### config.mk
export PLATFORM = asap7
export DESIGN_NAME = misc_port_arbiter_flat
export DESIGN_NICKNAME = d
export VERILOG_FILES = /design/src/rtl/misc_port_arbiter_if.sv /design/src/rtl/misc_port_arbiter.sv /design/src/flat_wrapper.sv
export SDC_FILE = /design/constraint.sdc
export NUM_CORES = 1
export LEC_CHECK = 0
export ABC_CLOCK_PERIOD_IN_PS = 190
export BUFFER_PORTS_ARGS = -buffer_cell BUFx2_ASAP7_75t_R
export CELL_PAD_IN_SITES_DETAIL_PLACEMENT = 0
export CELL_PAD_IN_SITES_GLOBAL_PLACEMENT = 1
export CORE_MARGIN = 1
export CORE_UTILIZATION = 34
export CORNER = BC
export DETAILED_ROUTE_END_ITERATION = 10
export PLACE_DENSITY = 0.79
export SYNTH_ARGS = -nofsm -noshare
export SYNTH_HDL_FRONTEND = slang
export SYNTH_SLANG_ARGS = --single-unit
### constraint.sdc
# times in ps, capacitances in fF
create_clock -name clk -period 190 [get_ports clk]
set_input_delay 19 -clock clk [delete_from_list [all_inputs] [get_ports clk]]
set_output_delay 19 -clock clk [all_outputs]
set_load 0.5 [all_outputs]
### src/rtl/misc_port_arbiter_if.sv
// Bundle of the requester-side and controller-side signals around the misc port arbiter.
interface misc_port_arbiter_if #(
    parameter int unsigned NREQ = 3,
    parameter int unsigned AW   = 25
);
    // requester side
    logic [NREQ-1:0]    req;
    logic [NREQ-1:0]    req_we;
    logic [NREQ*AW-1:0] req_addr;
    logic [NREQ*8-1:0]  req_din;
    logic [NREQ-1:0]    ack;
    logic [7:0]         rdata;
    logic               err;
    logic [NREQ-1:0]    grant;
    logic               busy;

    // SDRAM controller misc port side
    logic [AW-1:0]      misc_addr;
    logic [7:0]         misc_din;
    logic               misc_rd;
    logic               misc_we;
    logic [7:0]         misc_dout;
    logic               misc_ready;

    // Arbiter view: consumes requests and controller status, drives everything else.
    modport master (
        input  req, req_we, req_addr, req_din, misc_dout, misc_ready,
        output ack, rdata, err, grant, busy,
        output misc_addr, misc_din, misc_rd, misc_we
    );

    // Environment view: requesters plus controller.
    modport slave (
        output req, req_we, req_addr, req_din, misc_dout, misc_ready,
        input  ack, rdata, err, grant, busy,
        input  misc_addr, misc_din, misc_rd, misc_we
    );
endinterface

### src/rtl/misc_port_arbiter.sv
// Round-robin arbiter sharing the SDRAM controller's edge-triggered misc port
// among NREQ byte-wide requesters, with a stall timeout on each access.
module misc_port_arbiter #(
    parameter int unsigned NREQ    = 3,
    parameter int unsigned AW      = 25,
    parameter int unsigned TIMEOUT = 1023,
    parameter int unsigned TW      = 10
) (
    input  logic                clk,
    input  logic                init,
    misc_port_arbiter_if.master bus
);
    localparam int unsigned   IW      = (NREQ > 1) ? $clog2(NREQ) : 1;
    localparam logic [TW-1:0] TO_LAST = TW'(TIMEOUT - 1);
    localparam logic [NREQ-1:0] ONE   = NREQ'(1);

    typedef enum logic [2:0] {
        S_IDLE,
        S_ISSUE,
        S_BUSY,
        S_DONE,
        S_GAP
    } state_t;

    state_t        state;
    logic [IW-1:0] rr_last;
    logic [IW-1:0] owner;
    logic          is_write;
    logic [TW-1:0] cnt;

    logic [IW-1:0] pick_idx;
    logic          pick_ok;
    logic [AW-1:0] pick_addr;
    logic [7:0]    pick_din;
    logic          pick_we;
    logic          timed_out;

    // Round-robin scan starting just after the previous winner.
    always_comb begin
        pick_idx = rr_last;
        pick_ok  = 1'b0;
        for (int unsigned k = 1; k <= NREQ; k++) begin
            if (!pick_ok && bus.req[IW'((32'(rr_last) + k) % NREQ)]) begin
                pick_ok  = 1'b1;
                pick_idx = IW'((32'(rr_last) + k) % NREQ);
            end
        end
    end

    // Select the winning requester's payload.
    always_comb begin
        pick_addr = '0;
        pick_din  = '0;
        pick_we   = 1'b0;
        for (int unsigned i = 0; i < NREQ; i++) begin
            if (pick_idx == IW'(i)) begin
                pick_addr = bus.req_addr[i*AW +: AW];
                pick_din  = bus.req_din[i*8 +: 8];
                pick_we   = bus.req_we[i];
            end
        end
    end

    // The counter reaches TIMEOUT on the edge where it would step past TIMEOUT-1.
    assign timed_out = (cnt == TO_LAST);

    // Access sequencer: grant, issue edge, await ready low/high, ack, then a low gap.
    always_ff @(posedge clk or posedge init) begin
        if (init) begin
            state         <= S_IDLE;
            rr_last       <= IW'(NREQ - 1);
            owner         <= '0;
            is_write      <= 1'b0;
            cnt           <= '0;
            bus.ack       <= '0;
            bus.rdata     <= '0;
            bus.err       <= 1'b0;
            bus.grant     <= '0;
            bus.busy      <= 1'b0;
            bus.misc_addr <= '0;
            bus.misc_din  <= '0;
            bus.misc_rd   <= 1'b0;
            bus.misc_we   <= 1'b0;
        end else begin
            case (state)
                S_IDLE: begin
                    if (pick_ok) begin
                        bus.grant     <= ONE << pick_idx;
                        owner         <= pick_idx;
                        rr_last       <= pick_idx;
                        is_write      <= pick_we;
                        bus.misc_addr <= pick_addr;
                        bus.misc_din  <= pick_din;
                        bus.misc_rd   <= ~pick_we;
                        bus.misc_we   <= pick_we;
                        bus.busy      <= 1'b1;
                        cnt           <= '0;
                        state         <= S_ISSUE;
                    end
                end

                S_ISSUE, S_BUSY: begin
                    cnt <= cnt + TW'(1);
                    if (timed_out) begin
                        // Stalled controller: abort with an error ack.
                        bus.misc_rd <= 1'b0;
                        bus.misc_we <= 1'b0;
                        bus.ack     <= ONE << owner;
                        bus.err     <= 1'b1;
                        bus.rdata   <= 8'hFF;
                        state       <= S_DONE;
                    end else if (state == S_ISSUE) begin
                        // Only the falling edge of ready is meaningful here.
                        if (!bus.misc_ready) begin
                            state <= S_BUSY;
                        end
                    end else if (bus.misc_ready) begin
                        if (!is_write) begin
                            bus.rdata <= bus.misc_dout;
                        end
                        bus.misc_rd <= 1'b0;
                        bus.misc_we <= 1'b0;
                        bus.ack     <= ONE << owner;
                        bus.err     <= 1'b0;
                        state       <= S_DONE;
                    end
                end

                S_DONE: begin
                    bus.ack   <= '0;
                    bus.err   <= 1'b0;
                    bus.grant <= '0;
                    state     <= S_GAP;
                end

                S_GAP: begin
                    // rd/we stay low one more cycle so the controller sees a fresh edge next time.
                    bus.busy <= 1'b0;
                    state    <= S_IDLE;
                end

                default: begin
                    state <= S_IDLE;
                end
            endcase
        end
    end
endmodule

### src/flat_wrapper.sv
// flat-port wrapper written by rule: the top's interface ports become plain ports
module misc_port_arbiter_flat 
#(
    parameter int unsigned NREQ    = 3,
    parameter int unsigned AW      = 25,
    parameter int unsigned TIMEOUT = 1023,
    parameter int unsigned TW      = 10
)
  (clk, init, bus_req, bus_req_we, bus_req_addr, bus_req_din, bus_misc_dout, bus_misc_ready, bus_ack, bus_rdata, bus_err, bus_grant, bus_busy, bus_misc_addr, bus_misc_din, bus_misc_rd, bus_misc_we);
  misc_port_arbiter_if #(.NREQ(NREQ), .AW(AW)) bus_i ();
  input  logic clk;
  input  logic init;
  input wire logic [$bits(bus_i.req)-1:0] bus_req;
  input wire logic [$bits(bus_i.req_we)-1:0] bus_req_we;
  input wire logic [$bits(bus_i.req_addr)-1:0] bus_req_addr;
  input wire logic [$bits(bus_i.req_din)-1:0] bus_req_din;
  input wire logic [$bits(bus_i.misc_dout)-1:0] bus_misc_dout;
  input wire logic [$bits(bus_i.misc_ready)-1:0] bus_misc_ready;
  output wire logic [$bits(bus_i.ack)-1:0] bus_ack;
  output wire logic [$bits(bus_i.rdata)-1:0] bus_rdata;
  output wire logic [$bits(bus_i.err)-1:0] bus_err;
  output wire logic [$bits(bus_i.grant)-1:0] bus_grant;
  output wire logic [$bits(bus_i.busy)-1:0] bus_busy;
  output wire logic [$bits(bus_i.misc_addr)-1:0] bus_misc_addr;
  output wire logic [$bits(bus_i.misc_din)-1:0] bus_misc_din;
  output wire logic [$bits(bus_i.misc_rd)-1:0] bus_misc_rd;
  output wire logic [$bits(bus_i.misc_we)-1:0] bus_misc_we;
  assign bus_i.req = bus_req;
  assign bus_i.req_we = bus_req_we;
  assign bus_i.req_addr = bus_req_addr;
  assign bus_i.req_din = bus_req_din;
  assign bus_i.misc_dout = bus_misc_dout;
  assign bus_i.misc_ready = bus_misc_ready;
  assign bus_ack = bus_i.ack;
  assign bus_rdata = bus_i.rdata;
  assign bus_err = bus_i.err;
  assign bus_grant = bus_i.grant;
  assign bus_busy = bus_i.busy;
  assign bus_misc_addr = bus_i.misc_addr;
  assign bus_misc_din = bus_i.misc_din;
  assign bus_misc_rd = bus_i.misc_rd;
  assign bus_misc_we = bus_i.misc_we;
  misc_port_arbiter #(.NREQ(NREQ), .AW(AW), .TIMEOUT(TIMEOUT), .TW(TW)) u_core (.clk(clk), .init(init), .bus(bus_i));
endmodule
==> Word-level counts from Yosys, hierarchy flattened <==
Cells that the tools add are included.
{ "word_totals": {"reg_bits": 69, "input_bits": 116, "out_inout_bits": 51, "wordCells": 111} }
{ "op_classes": {"add_sub_neg": 4, "n_div": 3, "n_lt_le_gt_ge": 3, "n_eq_ne": 14, "shift": 2, "n_mux": 50, "bitwise": 1, "n_reduce_logical": 20} }
{ "ops": {"columns": ["operator", "count"], "rows": [
  ["$mod A32 B2 Y32 const B", 3],
  ["$mux W25", 3],
  ["$mux W8", 7],
  ["$mux W3", 9],
  ["$pmux W10 S2", 1],
  ["$mux W1", 16],
  ["$pmux W3 S2", 2],
  ["$add A10 B1 Y10 const B", 1],
  ["$eq A10 B10 Y1 const B", 1],
  ["$mux W10", 1],
  ["$reduce_bool A2 Y1", 5],
  ["$lt A2 B3 Y1 const B", 3],
  ["$pmux W3 S3", 1],
  ["$pmux W1 S2", 4],
  ["$reduce_and A2 Y1", 4],
  ["$reduce_and A4 Y1", 2],
  ["$add A2 B2 Y3 const B", 2],
  ["$bmux W1 S2", 3],
  ["$eq A3 B2 Y1 const B", 2],
  ["$mux W2", 3],
  ["$ne A3 B2 Y1 const B", 2],
  ["$reduce_and A3 Y1", 2],
  ["$shl A1 B2 Y3 const A", 2],
  ["$ne A2 B1 Y1 const B", 2],
  ["other kinds (14)", 16]
]} }

==> Longest topological paths before layout <==
Gate-level depths: netlist of the first run.
{ "logic_depth": {"ltp_word": 18, "mapped_depth": 7, "mapped_depth_nobuf": 5} }

==> Worst setup path after synthesis of the first run <==
No wires, ideal clock.
{ "synth_path": {"path_kind": "flip-flop to flip-flop", "start": "register u_core.rr_last[1]", "end": "register, netlist name u_core.bus.misc_addr[0]", "setup_time_ps": 14.9, "t_arrival_ps": 192.9, "required_time_ps": 175.1, "slack_ps": -17.8, "stages_incl_launch_ff": 7, "n_path_buf": 1, "synth_period_minus_slack_ps": 207.8, "path_cell_list": "DFFASRHQNx1 INVx1 AND3x1 OA21x2 BUFx2 AND2x2 AO221x1"} }
{ "synth_between": {"elab_chain_cells": 15, "word_cells_on_any_way": 29, "cone_classes": "3 x add/sub; 3 x div; 2 x eq/ne; 15 x mux; 6 x reduce/logical"} }
{ "synth_lines": {"columns": ["item", "line", "source"], "rows": [
  ["start, declared", "misc_port_arbiter.sv:26", "logic [IW-1:0] rr_last;"],
  ["start signal, assigned", "misc_port_arbiter.sv:71", "rr_last <= IW'(NREQ - 1);"],
  ["start signal, assigned", "misc_port_arbiter.sv:90", "rr_last <= pick_idx;"],
  ["$add A2 B1 Y3", "misc_port_arbiter.sv:43, misc_port_arbiter.sv:45", null],
  ["$mod A32 B2 Y32", "misc_port_arbiter.sv:43, misc_port_arbiter.sv:45", null],
  ["$bmux W1 S2", "misc_port_arbiter.sv:43", "if (!pick_ok && bus.req[IW'((32'(rr_last) + k) % NREQ)]) begin"],
  ["$mux W1 (not written as such)", "misc_port_arbiter.sv:43", null],
  ["$mux W1", "misc_port_arbiter.sv:43", null],
  ["$logic_not A1 Y1", "misc_port_arbiter.sv:43", null],
  ["$logic_and A1 B1 Y1", "misc_port_arbiter.sv:43", null],
  ["$mux W1", "misc_port_arbiter.sv:43", null],
  ["$logic_not A1 Y1", "misc_port_arbiter.sv:43", null],
  ["$logic_and A1 B1 Y1", "misc_port_arbiter.sv:43", null],
  ["$mux W2", "misc_port_arbiter.sv:43", null],
  ["$logic_not A2 Y1", "misc_port_arbiter.sv:56", "if (pick_idx == IW'(i)) begin"],
  ["$mux W25 (3 in a row)", "misc_port_arbiter.sv:56", null]
]} }
Several ways; a longest one is shown, not always the timed one. The select of a mux whose other input is x is not followed.
A chain may end at the register's enable or synchronous reset.

==> run_results.csv, run 1 <==
group,metric,value,unit
status,outcome,"finished, violations left",
synth,synth-simple-area-share,20.3,%
hold_path,hold_path_class,"input pin to flop",
setup_path,reg2reg_depth,6,
global_routing,grt_use_total,9.08,%
synth,ys_ff_latch,68,
setup_path,cp.required,233,ps
route,drc,0,
floorplan,initial_core_util,34.8,%
timing,rsz0062_at_grt,"yes",
global_routing,grt_pass1_wl,2670,um
setup_path,crit_family,"compound AO/OA/AOI/OAI gates",
setup_path,crit_type,"flop to flop",
global_routing,grtUsagem4,4.64,%
route,drt_iter0_drc,104,
clock_tree,cts-root-buf,"BUFx4",
synth,synth_area,59.2,um2
floorplan,placementRows,48,
setup_path,cp.depth,6,
job,drv_cap,0,
global_routing,grt_most_used_layer,"M2",
route,ant_nets,0,
place,place.gp.congestion,0.580,
clock_tree,cts_inserted_buffers,9,
setup_path,crit_fanout,8,
global_routing,grtUsagem2,19.2,%
route,drtPass1Iterations,4,
place,dp_slack,-6.12,ps
floorplan,die_w,15.2,um
setup_path,setup.worst_path.end,"u_core.bus.misc_addr[1]",
global_routing,gr-total-overflow,0,
timing,timing.final.crit_share,105,%
route,wl_per_cell,1.95,um
synth,synthCells,427,
floorplan,fp.dieH,15.2,um
clock_tree,clk_latency,48,ps
power_and_ir_drop,peakVddDrop,9890,uV
setup_path,r2r-end,"u_core.bus.misc_addr[1]",
synth,synth_compound_area_share,26.1,%
setup_path,critPathSlowestCell,"DFFASRHQNx1",
timing,setup_slack,-10.1,ps
setup_path,cp_num_buf_inv,2,
synth,ys_seq_area_share,43.6,%
finish,n_antenna_cell,0,
synth,syn_avg_cell_area,0.139,um2
finish,mostFrequentLayoutCell,"BUFx2",
power_and_ir_drop,p_leak,47.5,nW
floorplan,die_area,231,um2
power_and_ir_drop,pwr_density_cell,41800,nW/um2
clock_tree,tritoncts,"built",
finish,mostFrequentLayoutCells,"243 x BUFx2, 68 x DFFASRHQNx1, 68 x TIEHIx1, 61 x INVx1, 48 x BUFx3",
route,drt-total-wl,1730,um
timing,hold_viol,0,
route,vias,5739,
setup_path,critPathLaunch,"u_core.owner[0]",
global_routing,grt_max_degree,33,
timing,drv_slew,0,
setup_path,cp_data_arrival_time,243,ps
clock_tree,clk_path_buf_depth,2,
place,port_buffers,166,
synth,synthFlopType,"DFFASRHQNx1",
finish,final_util,53.1,%
timing,fmax,5000,MHz
status,violations,"negative setup slack",
timing,maxSlewHeadroom,73.0,%
clock_tree,h-tree-depth,3,
synth,synth_comb_area_leader,"compound AO/OA/AOI/OAI gates",
setup_path,cpMostUsedCell,"BUFx6f",
synth,synth.distinct_cells,35,
clock_tree,cts_sinks,68,
timing,finalCriticalPeriod,200,ps
global_routing,grtUsagem3,17.4,%
finish,nets,906,
timing,whs,2.39,ps
place,dp_hpwl,1290,um
timing,finClkSkew,3.17,ps
timing,setup_tns,-78.2,ps
floorplan,coreArea,170,um2
synth,synth-xor-area-share,1.08,%
power_and_ir_drop,p_total,0.00378,W
setup_path,r2r_setup_slack,-10,ps
setup_path,timing.critical_path.cells,"BUFx6f -> OR3x2 -> OA21x2 -> BUFx6f -> AO221x1 -> OA211x2",
synth,synthArstFlopShare,100,%
timing,worst_pin_slew,86.5,ps
setup_path,timing.rr.start,"u_core.owner[0]",
floorplan,ios,167,
setup_path,critPathLaunchType,"flop",
synth,synth_adder_area_share,0,%
finish,drive_above_1_share,51.8,%
route,post_drt_via_cell_ratio,6.44,
timing,setup_viol,30,
clock_tree,clkTransAtPathRegs,17,ps
finish,area_growth,52.5,%
global_routing,grt_pass1_vias,5457,
setup_path,worst_setup_path_end_kind,"flop",
setup_path,crit_path_max_incr_delay,52,ps
synth,synth_warnings,1,
[Yosys cell counts (8+ instances only)]
cell type     n  area share, %
AND3x1       33            4.9
OR3x1        36            5.3
OA31x2        9            3.3
AO21x1       43            6.4
OAI21x1       9            1.8
OA21x2       24            4.1
BUFx3         8            1.2
DFFASRHQNx1  68             44
AO32x1       21            4.1
NAND2x1      15            2.2
AND2x2       18            2.7
OR4x1         9            1.6
INVx1        64            4.7
BUFx2        18            2.2
[worst min path at each step]
| stage | from | depth (start not counted) | endpoint | slack, ps |
|---|---|---|---|---|
| 2_1_floorplan | bus_misc_ready | 1 | u_core.state[1] | 14 |
| 3_3_place_gp | bus_misc_ready | 2 | u_core.state[1] | 32 |
| 3_5_place_dp | bus_misc_ready | 2 | u_core.state[1] | 32 |
| 4_1_cts | bus_req_addr[62] | 3 | u_core.bus.misc_addr[12] | 0.09 |
| 5_1_grt | bus_req_din[23] | 3 | u_core.bus.misc_din[7] | 0.03 |
| 6_report | bus_req_addr[71] | 3 | u_core.bus.misc_addr[21] | 2 |
[state kept, by name, summed over array words and instances, names as in the netlist]
name / flops
u_core.bus.ack: 3
u_core.bus.busy: 1
u_core.bus.err: 1
u_core.bus.grant: 3
u_core.bus.misc_addr: 25
u_core.bus.misc_din: 8
u_core.bus.misc_rd: 1
u_core.bus.misc_we: 1
u_core.bus.rdata: 8
u_core.cnt: 10
u_core.is_write: 1
u_core.owner: 2
u_core.rr_last: 1
u_core.state: 3
[logic make-up (layout without fill, tap and decap cells)]
logic type	Yosys count	after routing
AO/OA/AOI/OAI	132	132
AND/OR/NAND/NOR	129	130
buffers and inverters	93	393
flip-flops	68	68
XOR/XNOR	4	4
other	1	68
[cell type report]
cell class	count	area [um2]
well taps	96	2.80
flip-flops and latches	68	25.8
clock buffers	12	1.56
clock inverters	4	0.350
repair buffers	313	25.2
tie cells	68	2.97
fillers	881	79.8
inverters	64	2.84
multi-input cells	266	28.7
[layer usage]
| metal | up-vias | routed length [um] |
|---|---|---|
| M1 | 2165 | - |
| M2 | 3055 | 616 |
| M3 | 440 | 805 |
| M4 | 79 | 234 |
| M5 | 0 | 76 |
| M6 | 0 | 0 |
| M7 | - | 0 |
[power by group]
group	switching (W)	leakage, nW	internal (W)	total [W]
clock	0.000210	1.55	0.000220	0.000430
sequential	0.000118	7.79	0.000866	0.000984
combinational	0.00107	38.1	0.00129	0.00236
total	0.00140	47.5	0.00238	0.00378
[metrics by stage]
step,area [um2],cells
2_1_floorplan,62.4,494
3_3_place_gp,79.5,774
3_5_place_dp,79.5,774
4_1_cts,87.4,865
5_1_grt,90.2,891
6_report,90.2,891
[timing repair]
item	in CTS	in global routing
hold endpoints to repair	64	12
gates resized for setup	8	20
hold buffers	65	12
endpoints found under the setup margin	39	51
pin swaps	9	58
setup buffers	7	9
cloned	3	5
[worst min-delay path, stage by stage]
cell,delay (ps)
BUFx2,11
OA21x2,16
AO32x1,17
(Power assumes the default switching activity.)
==> run 2: changes to the inputs <==
==> constraint.sdc (replaced) <==
# times in ps, capacitances in fF
create_clock -name clk -period 190 [get_ports clk]
set_input_delay 28.5 -clock clk [delete_from_list [all_inputs] [get_ports clk]]
set_output_delay 28.5 -clock clk [all_outputs]
set_load 0.5 [all_outputs]
==> run 2 against run 1 <==
  * The flow still finishes with violations (negative setup slack)
  * Utilization is 3.0 points lower
  * Non-clock buffer count is 73 lower
  * Cell count is 8.2% lower
  * Wire length is 2.4% lower
  * Fmax is 0.96% higher
  * Worst hold slack better by 0.90 ps
  * Critical path type unchanged
==> run_results.csv, run 2 (same netlist as run 1, synthesis figures left out) <==
group,metric,value,unit
power_and_ir_drop,p_leak,44.6,nW
place,dp_hpwl,1300,um
route,drt-total-wl,1690,um
route,drc,0,
route,drtPass1Iterations,4,
global_routing,grt_pass1_vias,5207,
status,outcome,"finished, violations left",
floorplan,fp.dieH,15.2,um
timing,timing.final.crit_share,104,%
clock_tree,clk_latency,47,ps
setup_path,crit_type,"flop to flop",
global_routing,gr-total-overflow,0,
finish,regMostFlops,"u_core.bus.misc_addr",
timing,setup_viol,42,
setup_path,crit_fanout,6,
floorplan,placementRows,48,
finish,final_util,50.1,%
timing,whs,3.29,ps
finish,n_fill_cell,904,
route,post_drt_via_cell_ratio,6.67,
power_and_ir_drop,pwr_density_cell,43900,nW/um2
job,drv_cap,0,
global_routing,grt_use_total,8.87,%
place,place.gp.congestion,0.590,
finish,nets,834,
clock_tree,h-tree-depth,3,
timing,setup_slack,-8.23,ps
finish,drive_above_1_share,47.2,%
finish,largest_register_ff_count,25,
finish,mostFrequentLayoutCells,"171 x BUFx2, 68 x DFFASRHQNx1, 68 x TIEHIx1, 61 x INVx1, 47 x BUFx3",
clock_tree,cts_sinks,68,
route,wl_per_cell,2.07,um
power_and_ir_drop,peakVddDrop,10400,uV
route,vias,5455,
clock_tree,cts-root-buf,"BUFx4",
setup_path,worst_setup_path_end_kind,"flop",
timing,hold_viol,0,
timing,finalCriticalPeriod,198,ps
setup_path,critPathLaunchType,"flop",
timing,maxSlewHeadroom,73.4,%
timing,finClkSkew,3.39,ps
finish,area_growth,43.9,%
setup_path,cp_data_arrival_time,232,ps
place,port_buffers,166,
finish,reg.largest.list,"u_core.bus.misc_addr: 25 flops, u_core.cnt: 10 flops",
timing,drv_slew,0,
global_routing,grt_max_degree,30,
route,drt_iter0_drc,154,
timing,rsz0062_at_grt,"yes",
global_routing,grt_pass1_wl,2590,um
clock_tree,cts_inserted_buffers,9,
timing,fmax,5040,MHz
timing,setup_tns,-140,ps
hold_path,hold_path_class,"input pin to flop",
clock_tree,tritoncts,"built",
floorplan,ios,167,
floorplan,initial_core_util,34.8,%
floorplan,coreArea,170,um2
floorplan,die_w,15.2,um
status,violations,"negative setup slack",
finish,n_antenna_cell,0,
clock_tree,clk_path_buf_depth,2,
clock_tree,clkTransAtPathRegs,17,ps
timing,worst_pin_slew,85.3,ps
finish,mostFrequentLayoutCell,"BUFx2",
floorplan,die_area,231,um2
setup_path,cp.required,224,ps
route,ant_nets,0,
==> run 2: per-stage QoR <==
stage	cell area [um2]	total power [W]	std cells	setup WS, ps
floorplan	62.5	0.00255	494	-13.4
global placement	80.2	0.00313	779	-3.00
detailed placement	80.2	0.00316	779	-7.46
CTS	83.4	0.00365	805	-6.74
global route	85.2	0.00387	818	-10.8
finish	85.2	0.00374	818	-8.23
==> run 2: critical path: stages (launching register included) <==
cell	delay, ps
DFFASRHQNx1	53
OR3x2	30
OA31x2	29
NAND2x2	19
BUFx6f	17
AO22x2	17
OA31x2	18
==> run 2: worst paths after layout <==
check | from | endpoint | slack [ps] | cells past startpoint
max | u_core.rr_last[1] | u_core.bus.misc_addr[20] | -8 | 6
min | bus_req_addr[25] | u_core.bus.misc_addr[0] | 3 | 3
max reg2reg | u_core.rr_last[1] | u_core.bus.misc_addr[20] | -8 | 6
min reg2reg | u_core.bus.err | u_core.bus.err | 38 | 1
max in group asynchronous | init | u_core.bus.misc_addr[15] | 121 | 4
min in group asynchronous | init | u_core.bus.misc_addr[10] | 8 | 3
==> run 2: power by group <==
group | internal (W) | switching (W) | total (W) | leakage (nW)
Combinational | 0.00127 | 0.00107 | 0.00234 | 35.3
Sequential | 0.000866 | 0.000119 | 0.000985 | 7.79
Clock | 0.000221 | 0.000198 | 0.000419 | 1.48
==> run 2: metal layers <==
layer / vias up / GRT usage (%) / wire length, um
M2: 2896 / 19.5 / 597
M1: 2021 / - / -
M4: 76 / 4.84 / 278
M5: 0 / 3.57 / 75
M6: 0 / 0 / 0
M3: 462 / 16.0 / 739
M7: - / 0 / 0
==> run 2: cell type report <==
class | instances | area, um2 | share of cell area (%)
multi-input cells | 267 | 29.0 | 34.0
flip-flops and latches | 68 | 25.8 | 30.3
repair buffers | 240 | 20.0 | 23.5
tie cells | 68 | 2.97 | 3.49
inverters | 64 | 2.84 | 3.34
well taps | 96 | 2.80 | 3.29
clock buffers | 13 | 1.63 | 1.92
clock inverters | 2 | 0.190 | 0.223
==> run 2: timing repair <==
| action | in CTS | in global routing |
|---|---|---|
| hold endpoints to repair | 18 | 2 |
| pin swaps | 25 | 22 |
| resized for setup | 13 | 11 |
| setup endpoints to repair | 39 | 55 |
| hold buffers | 2 | 2 |
| setup buffers | 4 | 10 |
| cloned | 5 | 1 |
==> run 3: changes to the inputs <==
- MAX_ROUTING_LAYER: default -> M5
==> run 3 against run 2 <==
  * The run still ends with negative setup slack unresolved
  * Utilization rose by 0.10 points
  * Design area is 0.21% higher
  * Critical path depth stayed put
  * Sequential power about the same
  * Power rose by 1.1%
  * Cell count up 0.49%
  * Global-route usage is 2.5 points higher
  * Die area stayed put
==> run_results.csv, run 3 (same netlist as run 1, synthesis figures left out) <==
group,metric,value,unit
finish,reg.largest.list,"u_core.bus.misc_addr: 25 flops, u_core.cnt: 10 flops",
place,dp_hpwl,1300,um
global_routing,grt_use_total,11.3,%
route,post_drt_via_cell_ratio,6.55,
floorplan,fp.dieH,15.2,um
route,drtPass1Iterations,4,
clock_tree,cts-root-buf,"BUFx4",
timing,hold_viol,0,
global_routing,grt_pass1_vias,5211,
setup_path,worst_setup_path_end_kind,"flop",
place,placed_cells,779,
route,drt_iter0_drc,141,
clock_tree,clkTransAtPathRegs,18,ps
floorplan,die_area,231,um2
finish,largest_register_ff_count,25,
finish,seq_area,25.8,um2
job,drv_cap,0,
setup_path,crit_type,"flop to flop",
floorplan,placementRows,48,
timing,rsz0062_at_grt,"yes",
route,drt-total-wl,1670,um
timing,fmax,5050,MHz
clock_tree,tritoncts,"built",
power_and_ir_drop,p_total,0.00378,W
place,port_buffers,166,
global_routing,gr-total-overflow,0,
timing,finalCriticalPeriod,198,ps
setup_path,critPathLaunchType,"flop",
setup_path,crit_fanout,7,
finish,stdcell_area,85.3,um2
status,violations,"negative setup slack",
floorplan,coreArea,170,um2
place,place.gp.congestion,0.629,
clock_tree,cts_sinks,68,
power_and_ir_drop,pwr_density_cell,44300,nW/um2
finish,regMostFlops,"u_core.bus.misc_addr",
power_and_ir_drop,p_leak,44.5,nW
timing,setup_viol,34,
power_and_ir_drop,peakVddDrop,11100,uV
clock_tree,clk_latency,47,ps
finish,area_growth,44.2,%
place,dpl_cell_area,80.2,um2
route,ant_nets,0,
setup_path,cp.required,224,ps
route,drc,0,
hold_path,hold_path_class,"input pin to flop",
timing,worst_pin_slew,92.7,ps
finish,n_antenna_cell,0,
finish,drive_above_1_share,47.0,%
timing,drv_slew,0,
finish,mostFrequentLayoutCells,"174 x BUFx2, 68 x DFFASRHQNx1, 68 x TIEHIx1, 61 x INVx1, 45 x BUFx3",
timing,timing.final.crit_share,104,%
timing,setup_slack,-8.10,ps
finish,multi_input_area,28.5,um2
finish,nets,837,
floorplan,die_w,15.2,um
route,wl_per_cell,2.03,um
finish,fin_cells,822,
route,vias,5382,
floorplan,ios,167,
global_routing,grt_max_degree,30,
timing,finClkSkew,3.24,ps
timing,maxSlewHeadroom,71.0,%
clock_tree,h-tree-depth,3,
clock_tree,cts_inserted_buffers,9,
floorplan,initial_core_util,34.8,%
finish,n_fill_cell,914,
setup_path,cp_data_arrival_time,232,ps
finish,mostFrequentLayoutCell,"BUFx2",
clock_tree,clk_path_buf_depth,2,
global_routing,grt_pass1_wl,2560,um
status,outcome,"finished, violations left",
## run 3: per-layer routing
| layer | vias up | GRT usage, % | routed length (um) |
|---|---|---|---|
| M2 | 2880 | 20.0 | 632 |
| M4 | 74 | 3.83 | 212 |
| M7 | - | - | 0 |
| M5 | 0 | 3.00 | 58 |
| M3 | 402 | 16.1 | 762 |
| M1 | 2026 | - | - |
| M6 | 0 | - | 0 |
## run 3: report_power, final
group / switching [W] / internal (W) / total, W / leakage (nW)
logic: 0.00107 / 0.00129 / 0.00235 / 35.0
clock network: 0.000208 / 0.000231 / 0.000440 / 1.61
registers: 0.000122 / 0.000866 / 0.000988 / 7.79
## run 3: what timing repair did
item | CTS | global route
pin swaps | 19 | 34
setup buffers | 8 | 6
hold buffers | 2 | 5
setup endpoints to repair | 43 | 54
cloned | 2 | 4
hold endpoints to repair | 17 | 5
gates resized for setup | 8 | 18
## run 3: through the flow
step | TNS, ps | hold WS (ps) | util [%] | setup slack [ps]
2_1_floorplan | -247 | 23.8 | - | -13.4
3_3_place_gp | -12.3 | 38.9 | 47.1 | -3.42
5_1_grt | -320 | 0.207 | 50.2 | -12.8
6_report | -108 | 3.03 | 50.2 | -8.10
3_5_place_dp | -44.6 | 38.7 | 47.1 | -6.57
4_1_cts | -56.1 | 0.610 | 49.1 | -8.68
## run 3: critical path, cell delays in order (launching register included)
cell and delay [ps]:
DFFASRHQNx1 58, INVx2 15, AO21x2 22, OA21x2 29, BUFx6f 19, AND3x1 20, OA31x2 19
## run 3: path summary, 6_finish.rpt
path	from	to	slack, ps	cells after the start
worst max-delay path	u_core.owner[0]	u_core.bus.misc_din[3]	-8	6
worst min-delay path	bus_req_we[0]	u_core.bus.misc_rd	3	3
worst max register to register	u_core.owner[0]	u_core.bus.misc_din[3]	-8	6
worst min register to register	u_core.bus.err	u_core.bus.err	38	1
max in group asynchronous	init	u_core.bus.grant[2]	120	4
min in group asynchronous	init	u_core.bus.misc_addr[10]	7	3
## run 3: cell type report
cell class	instances	share of cell area, %
Timing Repair Buffer	245	24.0
Tie cell	68	3.49
Tap cell	96	3.28
Multi-Input combinational cell	265	33.4
Sequential cell	68	30.2
Clock inverter	4	0.393
Inverter	64	3.33
Clock buffer	12	1.90
